## src/rtl/common_pkg.sv

```systemverilog
// Shared types for the DPLL core: formula word, formula-stack sizing and
// the backtrack controller state encoding.
package common;

    // Formula-stack geometry; DEPTH_W indexes levels, counters are DEPTH_W+1 bits
    localparam int formula_stack_size       = 8;
    localparam int width_formula_stack_size = 3;

    // A formula snapshot as stored on the formula stack
    localparam int FORMULA_W = 16;
    typedef logic [FORMULA_W-1:0] formula;
    localparam formula zero_formula = '0;

    // Backtrack controller states
    typedef enum logic [2:0] {
        IDLE    = 3'd0,
        POP     = 3'd1,
        WAIT    = 3'd2,
        RESTORE = 3'd3,
        UNSAT   = 3'd4
    } bt_state_t;

endpackage

```

## src/rtl/branch_flag_stack.sv

```systemverilog
// One "second branch already tried" bit per decision level. Written at the
// level being pushed, read combinationally at the topmost occupied level.
module branch_flag_stack #(
    parameter int DEPTH   = 8,
    parameter int DEPTH_W = 3
) (
    input  logic               clock,
    input  logic               reset,
    input  logic               wr_en,
    input  logic [DEPTH_W-1:0] wr_idx,
    input  logic               wr_bit,
    input  logic [DEPTH_W-1:0] rd_idx,
    output logic               rd_bit
);

    logic [DEPTH-1:0] flags_q;

    // Flag storage; stale bits above the current level are simply overwritten on the next push
    always_ff @(posedge clock) begin
        if (!reset) begin
            flags_q <= '0;
        end else if (wr_en) begin
            flags_q[wr_idx] <= wr_bit;
        end
    end

    assign rd_bit = flags_q[rd_idx];

endmodule

```

## src/rtl/backtrack_ctrl.sv

```systemverilog
// Read-side backtrack controller for the DPLL formula stack. Tracks the
// decision level, pops on conflict until an open level is found, then hands
// the restored formula back to the solver or declares UNSAT.
//
// Handshake: decide and conflict are single-cycle strobes accepted only in
// IDLE; stack_pop is a one-cycle request and stack_dout is valid the
// following cycle; restore_valid is a one-cycle strobe qualifying
// restored_formula and restore_level.
module backtrack_ctrl
    import common::*;
#(
    parameter int DEPTH   = formula_stack_size,
    parameter int DEPTH_W = width_formula_stack_size
) (
    input  logic             clock,
    input  logic             reset,
    input  logic             decide,
    input  logic             decide_second,
    input  logic             conflict,
    input  logic             stack_empty,
    input  formula           stack_dout,
    output logic             stack_pop,
    output logic             restore_valid,
    output formula           restored_formula,
    output logic [DEPTH_W:0] restore_level,
    output logic [DEPTH_W:0] depth,
    output logic             busy,
    output logic             unsat,
    output logic             protocol_err,
    output logic [2:0]       dbg_state
);

    localparam logic [DEPTH_W:0] LVL_ONE  = {{DEPTH_W{1'b0}}, 1'b1};
    localparam logic [DEPTH_W:0] LVL_ZERO = '0;
    localparam logic [DEPTH_W:0] LVL_MAX  = (DEPTH_W+1)'(DEPTH);

    bt_state_t        state_q;
    logic [DEPTH_W:0] depth_q;
    logic [DEPTH_W:0] depth_m1;
    logic             tried_q;
    formula           formula_q;
    logic             restore_valid_q;
    logic [DEPTH_W:0] restore_level_q;
    logic             perr_q;

    logic             push_ok;
    logic             flag_rd;

    // A push is accepted only in IDLE, without a concurrent conflict, below saturation
    assign push_ok  = (state_q == IDLE) && decide && !conflict && (depth_q < LVL_MAX);
    assign depth_m1 = depth_q - LVL_ONE;

    branch_flag_stack #(
        .DEPTH   (DEPTH),
        .DEPTH_W (DEPTH_W)
    ) u_flags (
        .clock  (clock),
        .reset  (reset),
        .wr_en  (push_ok),
        .wr_idx (depth_q[DEPTH_W-1:0]),
        .wr_bit (decide_second),
        .rd_idx (depth_m1[DEPTH_W-1:0]),
        .rd_bit (flag_rd)
    );

    // Backtrack FSM with level counter, captured formula and sticky error
    always_ff @(posedge clock) begin
        if (!reset) begin
            state_q         <= IDLE;
            depth_q         <= LVL_ZERO;
            tried_q         <= 1'b0;
            formula_q       <= zero_formula;
            restore_valid_q <= 1'b0;
            restore_level_q <= LVL_ZERO;
            perr_q          <= 1'b0;
        end else begin
            restore_valid_q <= 1'b0;
            case (state_q)
                IDLE: begin
                    if (conflict) begin
                        // Conflict wins; a simultaneous push cannot be honoured
                        if (decide) begin
                            perr_q <= 1'b1;
                        end
                        state_q <= (depth_q == LVL_ZERO) ? UNSAT : POP;
                    end else if (decide) begin
                        if (depth_q < LVL_MAX) begin
                            depth_q <= depth_q + LVL_ONE;
                        end else begin
                            perr_q <= 1'b1;
                        end
                    end
                end
                POP: begin
                    if (decide || conflict) begin
                        perr_q <= 1'b1;
                    end
                    depth_q <= depth_m1;
                    tried_q <= flag_rd;
                    // Stack disagrees with our level count: give up rather than pop empty
                    if (stack_empty) begin
                        perr_q  <= 1'b1;
                        state_q <= UNSAT;
                    end else begin
                        state_q <= WAIT;
                    end
                end
                WAIT: begin
                    if (decide || conflict) begin
                        perr_q <= 1'b1;
                    end
                    formula_q <= stack_dout;
                    if (!tried_q) begin
                        state_q         <= RESTORE;
                        restore_valid_q <= 1'b1;
                        restore_level_q <= depth_q;
                    end else if (depth_q == LVL_ZERO) begin
                        state_q <= UNSAT;
                    end else begin
                        state_q <= POP;
                    end
                end
                RESTORE: begin
                    if (decide || conflict) begin
                        perr_q <= 1'b1;
                    end
                    state_q <= IDLE;
                end
                UNSAT: begin
                    state_q <= UNSAT;
                end
                default: begin
                    state_q <= IDLE;
                end
            endcase
        end
    end

    assign stack_pop        = (state_q == POP) && !stack_empty;
    assign restore_valid    = restore_valid_q;
    assign restored_formula = formula_q;
    assign restore_level    = restore_level_q;
    assign depth            = depth_q;
    assign busy             = (state_q != IDLE);
    assign unsat            = (state_q == UNSAT);
    assign protocol_err     = perr_q;
    assign dbg_state        = state_q;

endmodule

```

## config.mk

```make
export PLATFORM = ihp-sg13g2
export DESIGN_NAME = backtrack_ctrl
export DESIGN_NICKNAME = d
export VERILOG_FILES = /design/src/rtl/common_pkg.sv /design/src/rtl/branch_flag_stack.sv /design/src/rtl/backtrack_ctrl.sv
export SDC_FILE = /design/constraint.sdc
export NUM_CORES = 1
export LEC_CHECK = 0
export CAP_MARGIN = 20
export CELL_PAD_IN_SITES_DETAIL_PLACEMENT = 1
export CELL_PAD_IN_SITES_GLOBAL_PLACEMENT = 1
export CORE_ASPECT_RATIO = 0.7
export CORE_MARGIN = 20
export CORE_UTILIZATION = 34
export CTS_CLUSTER_SIZE = 6
export DETAILED_ROUTE_END_ITERATION = 12
export DONT_BUFFER_PORTS = 1
export GPL_TIMING_DRIVEN = 0
export HOLD_SLACK_MARGIN = 0.06
export MAX_ROUTING_LAYER = Metal4
export PLACE_DENSITY_LB_ADDON = 0.15
export SYNTH_ARGS = -nofsm -noshare
export SYNTH_HDL_FRONTEND = slang
export SYNTH_SLANG_ARGS = --single-unit
```

## constraint.sdc

```tcl
create_clock -name clock -period 1.3 [get_ports clock]
set_clock_uncertainty 0.1 [all_clocks]
set_input_delay 0 -clock clock [delete_from_list [all_inputs] [get_ports clock]]
set_output_delay 0 -clock clock [all_outputs]
set_load 0.01 [all_outputs]
```

# Word-level counts from Yosys, hierarchy flattened
# Cells that the tools add are included.
[classes] reduce_logical=18 n_addsub=2 muxes=22 n_eq_ne=9 bitwise=1 order_cmp=4
[op_table] op="$mux W3" count=4
[op_table] op="$mux W4" count=3
[op_table] op="$pmux W3 S4" count=1
[op_table] op="$mux W1" count=9
[op_table] op="$bwmux W8" count=1
[op_table] op="$lt A3 B4 Y1 const B" count=2
[op_table] op="$pmux W4 S2" count=1
[op_table] op="$eq A3 B2 Y1 const B" count=2
[op_table] op="$ne A2 B2 Y1 const B" count=3
[op_table] op="$reduce_bool A3 Y1" count=2
[op_table] op="$logic_and A1 B1 Y1" count=5
[op_table] op="$add A4 B1 Y4 const B" count=1
[op_table] op="$logic_not A4 Y1" count=1
[op_table] op="$lt A4 B4 Y1 const B" count=1
[op_table] op="$reduce_and A2 Y1" count=2
[op_table] op="$reduce_and A4 Y1" count=1
[op_table] op="$sub A4 B1 Y4 const B" count=1
[op_table] op="$bmux W1 S3" count=1
[op_table] op="$demux W1 S3" count=1
[op_table] op="$eq A3 B1 Y1 const B" count=1
[op_table] op="$eq A3 B3 Y1 const B" count=1
[op_table] op="$ge A3 B1 Y1 const B" count=1
[op_table] op="$logic_not A3 Y1" count=1
[op_table] op="$ne A3 B3 Y1 const B" count=1
[op_table] op="8 further kinds" count=9
[word_totals] ff_bits=38 input_bits=22 wordCells=64

# Logic depth before layout (Yosys ltp)
# Gate-level depths: netlist of the first run.
[depth] depth_word=5 ltp_mapped=6

# Hierarchy
# From an unflattened synthesis of the first run, not the netlist that was laid out.
[hier_totals] cells_unflattened=211 hier_area_um2=3627.0
[by_module_without_submodules] module="backtrack_ctrl" area_each_um2=2801.4 instances=1 cells_per_inst=164
[by_module_without_submodules] module="branch_flag_stack" area_each_um2=825.6 instances=1 cells_per_inst=47

# Worst setup path after synthesis of the first run
# OpenSTA, ideal clock, no wires.
[synth_timing] kind="flip-flop to flip-flop" from="register state_q[0] (netlist: dbg_state[0])" to="register depth_q[2] (netlist: depth[2])" n_path_buf=1 synth_period_minus_slack_ns=1.155 t_arrival_ns=0.933 slack_ns=0.145 stages_incl_launch_ff=6 setup_time_ns=0.122 t_required_ns=1.078 path_cell_list="dfrbpq_1 -> buf_4 -> inv_1 -> or3_1 -> a221oi_1 -> mux2_1"
[synth_via] elab_chain_len=3
[synth_rtl] element="from (decl)" line="backtrack_ctrl.sv:37" text="bt_state_t state_q;"
[synth_rtl] element="from (signal assigned)" line="backtrack_ctrl.sv:85" text="state_q <= (depth_q == LVL_ZERO) ? UNSAT : POP;"
[synth_rtl] element="$logic_not A3 Y1 / $eq A3 B1 Y1 (equally long branches)" line="backtrack_ctrl.sv:78" text="case (state_q)"
[synth_rtl] element="$ne A2 B1 Y1 (no source line) (tied with other cells)"
[synth_rtl] element="$reduce_and A4 Y1 (no source line)"
[synth_rtl] element="to (signal assigned)" line="backtrack_ctrl.sv:88" text="depth_q <= depth_q + LVL_ONE;"
[synth_rtl] element="to (signal assigned)" line="backtrack_ctrl.sv:98" text="depth_q <= depth_m1;"
[synth_rtl] element="to (decl)" line="backtrack_ctrl.sv:38" text="logic [DEPTH_W:0] depth_q;"
# Parallel ways exist; a longest one is shown, timed or not.
# A chain may end at the register's enable or synchronous reset.

# Worst setup path after layout of the first run
[layout_timing] from="register state_q[2] (netlist: dbg_state[2])" to="register depth_q[1] (netlist: depth[1])"
# The elaborated chain is that of the path after synthesis.

==> impl_metrics.json, run 1 <==
{
  "netlist_instances": 218,
  "wl_metal2_um": 4560,
  "layout_setup_ws_ps": 34.4,
  "rows": 22,
  "rsz0062_at_grt": "yes",
  "drt-total-wl_um": 8970,
  "num_vias": 1766,
  "slowest_stage": "dfrbpq_2",
  "whs_path_depth": 3,
  "crit_path_end_kind": "register",
  "ys.flop_type": "dfrbpq_1",
  "synthToLayoutAreaGrowth_pct": 32.1,
  "taps": 0,
  "grt_max_degree": 9,
  "syn_area_mm2": 0.00362,
  "cp.required_ps": 1320,
  "postLayoutCoreUtil_pct": 46.7,
  "wl_per_cell_um": 28.8,
  "critPathMaxFanout": 7,
  "numCtsBuffers": 9,
  "period_share_pct": 97.4,
  "cts_root_buffer": "buf_4",
  "place_congestion": 0.599,
  "drt-pass1-iter-count": 4,
  "min_to": "restored_formula[14]",
  "grt_overflow_total": 0,
  "syn_avg_cell_area_um2": 16.6,
  "dr_wl_metal4_um": 68,
  "rr_worst_depth": 7,
  "worstSetupStartpointType": "register",
  "cts_buffer_depth": 2,
  "synth_seq_area_share_pct": 51.5,
  "hold_start": "stack_dout[14]",
  "yosys.cell_types.count": 28,
  "min_period_ps": 1270,
  "core_mm2": 0.0102,
  "peakVddDrop_v": 0.00833,
  "run_status": "finished clean",
  "grt_pass1_wl_um": 14100,
  "antenna_cells": 0,
  "whs_ps": 149,
  "ios": 54,
  "port_buffers": 0,
  "relSlewSlack_pct": 90.1,
  "antenna_found_initial": 0,
  "fillers": 692,
  "slew_viol_final": 0,
  "ant_nets": 0,
  "tightest_slew_ps": 247,
  "die_h_um": 126,
  "dieArea_mm2": 0.0206,
  "start_util_pct": 35.4,
  "criticalPathCategory": "reg -> reg",
  "cts_sinks": 38,
  "cts_tree": "built",
  "drc": 0,
  "gr-usage-all-layers_pct": 8.72,
  "power_density_mw_per_mm2": 535,
  "cp_data_arrival_time_ps": 1290,
  "path_clk_slew_ps": 40,
  "r2r_slack_ps": 30,
  "drtIter0Drc": 53,
  "maxCapViolCount": 0,
  "die_w_um": 163,
  "clk_latency_ps": 230,
  "hp-class": "in -> reg",
  "fmax_mhz": 790,
  "vias_per_cell": 5.66,
  "grt_pass1_vias": 2049,
  "reg2reg_to": "depth[1]",
  "path_common_cell": "buf_8",
  "r2r-start": "dbg_state[2]",
  "fin_tns_setup_ps": 0,
  "finalHoldViolations": 0,
  "nNetsFinal": 334,
  "setup_viol": 0,
  "fanout_violations": 0,
  "p_leak_nw": 343,
  "layout-drive-gt1-share_pct": 14.1,
  "yosys_warnings": 1,
  "place_ws_ps": -311,
  "hpwl_um": 6680,
  "crit_chain": "buf_8 > buf_16 > buf_8 > nor2_2 > nand3b_1 > a221oi_1 > mux2_1",
  "ys_ff_latch": 38,
  "metal3_length_um": 4350,
  "htreeDepth": 3,
  "slowest_delay_ps": 210
}
[layer usage]
layer | up-vias | track usage [%] | part of all wire, %
Metal5 | - | - | 0
Metal4 | 0 | 0 | 0.76
Metal3 | 14 | 10.8 | 48
Metal2 | 817 | 14.7 | 51
Metal1 | 935 | - | -
[report_power, final]
part / switching, mW / internal [mW]
Sequential: 0.0264 / 1.62
Combinational: 0.190 / 0.189
Clock: 0.276 / 0.258
[worst max-delay path: cells and delay by family (launching register included)]
kind	cells	cell delay, ps
muxes	1	190
AOI/OAI and AO/OA	1	190
and+or+nand+nor	2	240
buffers and inverters	3	220
DFF	1	210
[cell families (layout without fill, tap and decap cells)]
group	count (synthesis)	count (layout)	share of synthesized area, %
DFF	38	38	51.5
and+or+nand+nor	105	105	25.4
AOI/OAI and AO/OA	38	38	10.5
other	1	38	0.201
buffers and inverters	21	78	4.87
muxes	15	15	7.53
[through the flow]
stage / instance area [µm²] / instances / power, mW
finish: 4780 / 312 / 2.56
global route: 4780 / 312 / 2.66
CTS: 4670 / 309 / 2.54
detailed placement: 3980 / 268 / 1.91
global placement: 3880 / 255 / 1.89
floorplan: 3880 / 255 / 1.82
[sequential cells by signal, summed over array words and instances, names as in the netlist]
signal            cells
dbg_state             3
depth                 4
protocol_err          1
restore_level         4
restore_valid         1
restored_formula     16
tried_q               1
u_flags.flags_q       8
[Yosys cell counts, types with 2 or more instances]
master | count | area share (%)
buf_1 | 8 | 1.6
or3_1 | 2 | 0.70
inv_1 | 7 | 1.1
nor2_1 | 18 | 3.6
a21oi_1 | 22 | 5.5
nand2_2 | 2 | 0.60
nor2b_1 | 6 | 1.5
o21ai_1 | 9 | 2.3
nor3_1 | 4 | 1.0
or2_1 | 3 | 0.75
buf_4 | 2 | 0.80
nand4_1 | 2 | 0.60
dfrbpq_1 | 38 | 51
nand3_1 | 20 | 5.0
a221oi_1 | 6 | 2.4
nand2b_1 | 5 | 1.3
buf_2 | 3 | 0.75
mux2_1 | 15 | 7.5
nand2_1 | 23 | 4.6
and2_1 | 14 | 3.5
nor4_1 | 2 | 0.60
[layout by cell type (no fill, tap or decap), drive strengths merged]
master and count:
nand3b 1, nand4 2, o21ai 9, a21o 1, and3 1, nand2b 5
nor2 19, or3 2, inv 9, tiehi 38, nor3 4, nand3 20
nor4 3, and2 14, a21oi 22, dlygate4sd3 26, nor2b 6, buf 43
mux2 15, nand2 25, a221oi 6, or2 3, dfrbpq 38
[worst max-delay path by stage]
| stage | from | endpoint | slack, ps | depth (start not counted) |
|---|---|---|---|---|
| after floorplan | dbg_state[0] | depth[2] | 150 | 5 |
| after global placement | dbg_state[0] | depth[2] | -20 | 5 |
| after detailed placement | dbg_state[2] | restored_formula[13] | -310 | 9 |
| after CTS | dbg_state[2] | depth[2] | -10 | 7 |
| after global routing | dbg_state[2] | depth[1] | -60 | 7 |
| final | dbg_state[2] | depth[1] | 30 | 7 |
[what timing repair did]
action / 4_1_cts / 5_1_grt
pin swaps: 6 / 10
gates cloned: 0 / 0
setup buffers: 5 / 3
gates resized for setup: 22 / 17
setup endpoints to repair: 36 / 20
hold buffers: 25 / 1
hold endpoints to repair: 35 / 8
[layout make-up]
| class | count | area (µm²) | share of cell area, % |
|---|---|---|---|
| Buffer | 13 | 149 | 3.12 |
| Clock buffer | 9 | 131 | 2.74 |
| Clock inverter | 2 | 10.9 | 0.228 |
| Inverter | 7 | 43.5 | 0.912 |
| Multi-Input combinational cell | 158 | 1590 | 33.2 |
| Sequential cell | 38 | 1870 | 39.2 |
| Tie cell | 38 | 276 | 5.78 |
| Timing Repair Buffer | 47 | 708 | 14.8 |
No activity file was read; power rests on OpenSTA's default activity.
==> run 2: changes to the inputs <==
--- a/config.mk
+++ b/config.mk
@@ -17,7 +17,7 @@
 export GPL_TIMING_DRIVEN = 0
 export HOLD_SLACK_MARGIN = 0.06
 export MAX_ROUTING_LAYER = Metal4
-export PLACE_DENSITY_LB_ADDON = 0.15
+export PLACE_DENSITY_LB_ADDON = 0.08
 export SYNTH_ARGS = -nofsm -noshare
 export SYNTH_HDL_FRONTEND = slang
 export SYNTH_SLANG_ARGS = --single-unit
==> impl_metrics.json, run 2 (same netlist as run 1, synthesis figures left out) <==
{
  "fanout_violations": 0,
  "dieArea_mm2": 0.0206,
  "rsz0062_at_grt": "yes",
  "cp.required_ps": 1310,
  "fillers": 710,
  "num_vias": 1737,
  "crit_path_end_kind": "register",
  "fin_tns_setup_ps": 0,
  "cts_hold_buf": 25,
  "synthToLayoutAreaGrowth_pct": 30.3,
  "htreeDepth": 3,
  "place_congestion": 0.620,
  "power_density_mw_per_mm2": 535,
  "relSlewSlack_pct": 90.4,
  "path_clk_slew_ps": 40,
  "antenna_found_initial": 0,
  "core_mm2": 0.0102,
  "grt_overflow_total": 0,
  "antenna_cells": 0,
  "die_w_um": 163,
  "drtIter0Drc": 41,
  "nNetsFinal": 334,
  "clk_latency_ps": 230,
  "critPathMaxFanout": 8,
  "p_leak_nw": 344,
  "cts_buffer_depth": 2,
  "dr_wl_metal4_um": 47,
  "stdcell_count": 312,
  "ios": 54,
  "cts_root_buffer": "buf_4",
  "whs_ps": -162,
  "drc": 0,
  "power.total_mw": 2.52,
  "finalHoldViolations": 4,
  "min_period_ps": 1240,
  "grt_max_degree": 9,
  "ant_nets": 0,
  "wl_metal2_um": 4250,
  "rr_worst_depth": 6,
  "criticalPathCategory": "reg -> reg",
  "metal3_length_um": 4260,
  "gr-usage-all-layers_pct": 8.18,
  "hpwl_um": 6550,
  "tightest_slew_ps": 240,
  "worstSetupStartpointType": "register",
  "period_share_pct": 95.4,
  "maxCapViolCount": 0,
  "start_util_pct": 35.4,
  "largest_reg_flops": 16,
  "slew_viol_final": 0,
  "cp_data_arrival_time_ps": 1250,
  "rows": 22,
  "vias_per_cell": 5.57,
  "r2r_slack_ps": 60,
  "drt-pass1-iter-count": 4,
  "grt_pass1_vias": 1957,
  "fmax_mhz": 807,
  "peakVddDrop_v": 0.00781,
  "drt-total-wl_um": 8560,
  "port_buffers": 0,
  "layout-drive-gt1-share_pct": 12.8,
  "placed_cells": 268,
  "layout_common_cells": "tiehi (38), dfrbpq_1 (33), dlygate4sd3_1 (25)",
  "hp-class": "in -> reg",
  "grt_pass1_wl_um": 13200,
  "wl_per_cell_um": 27.4,
  "taps": 0,
  "cts_sinks": 38,
  "violations": "hold timing",
  "numCtsBuffers": 9,
  "setup_viol": 0,
  "final_common_cell": "tiehi",
  "run_status": "finished, violations left",
  "whs_path_depth": 2,
  "die_h_um": 126,
  "cts_tree": "built"
}
==> run 2: stage by stage <==
stage          hold WS, ps  instance area [µm²]  utilization, %  setup WS [ps]
6_report              -162                 4710            46.1           60.2
5_1_grt               -179                 4710            46.1          -19.9
4_1_cts               -161                 4640            45.4          -23.8
3_5_place_dp         -50.3                 3980            38.9           -237
3_3_place_gp         -51.4                 3880            38.0          -38.0
2_1_floorplan        -62.4                 3880               -            145
==> run 2: routing by layer <==
metal	part of all wire, %	vias up	GRT usage, %
Metal1	-	932	-
Metal2	50	791	13.3
Metal3	50	14	10.5
Metal4	0.55	0	0
Metal5	0	-	-
==> run 2: what timing repair did <==
| item | 4_1_cts | 5_1_grt |
|---|---|---|
| setup buffers | 4 | 5 |
| pin swaps | 3 | 4 |
| resized for setup | 18 | 13 |
| endpoints found under the hold margin | 37 | 6 |
| setup endpoints to repair | 23 | 22 |
==> run 2: layout make-up <==
| class | instances | area, µm² | area share, % |
|---|---|---|---|
| timing repair buffer | 47 | 671 | 14.2 |
| clock inverter | 2 | 10.9 | 0.231 |
| inverter | 7 | 43.5 | 0.924 |
| multi-input combinational | 158 | 1570 | 33.4 |
| clock buffer | 9 | 131 | 2.77 |
| tie | 38 | 276 | 5.85 |
| sequential | 38 | 1870 | 39.7 |
| buffer | 13 | 134 | 2.85 |
==> run 2: critical path, stage by stage, from the launching register on <==
cell and delay [ps]:
dfrbpq_2 240, buf_8 100, buf_4 110, inv_4 60, or3_1 150, a221oi_1 160
mux2_1 200
==> run 2: final timing paths <==
kind / start / to
max: dbg_state[0] / depth[2]
min: decide / protocol_err
max reg2reg: dbg_state[0] / depth[2]
min reg2reg: tried_q / tried_q
==> run 2: power breakdown <==
| group | total [mW] | switching (mW) | internal, mW |
|---|---|---|---|
| Clock | 0.534 | 0.275 | 0.258 |
| Combinational | 0.345 | 0.175 | 0.170 |
| Sequential | 1.64 | 0.0252 | 1.62 |
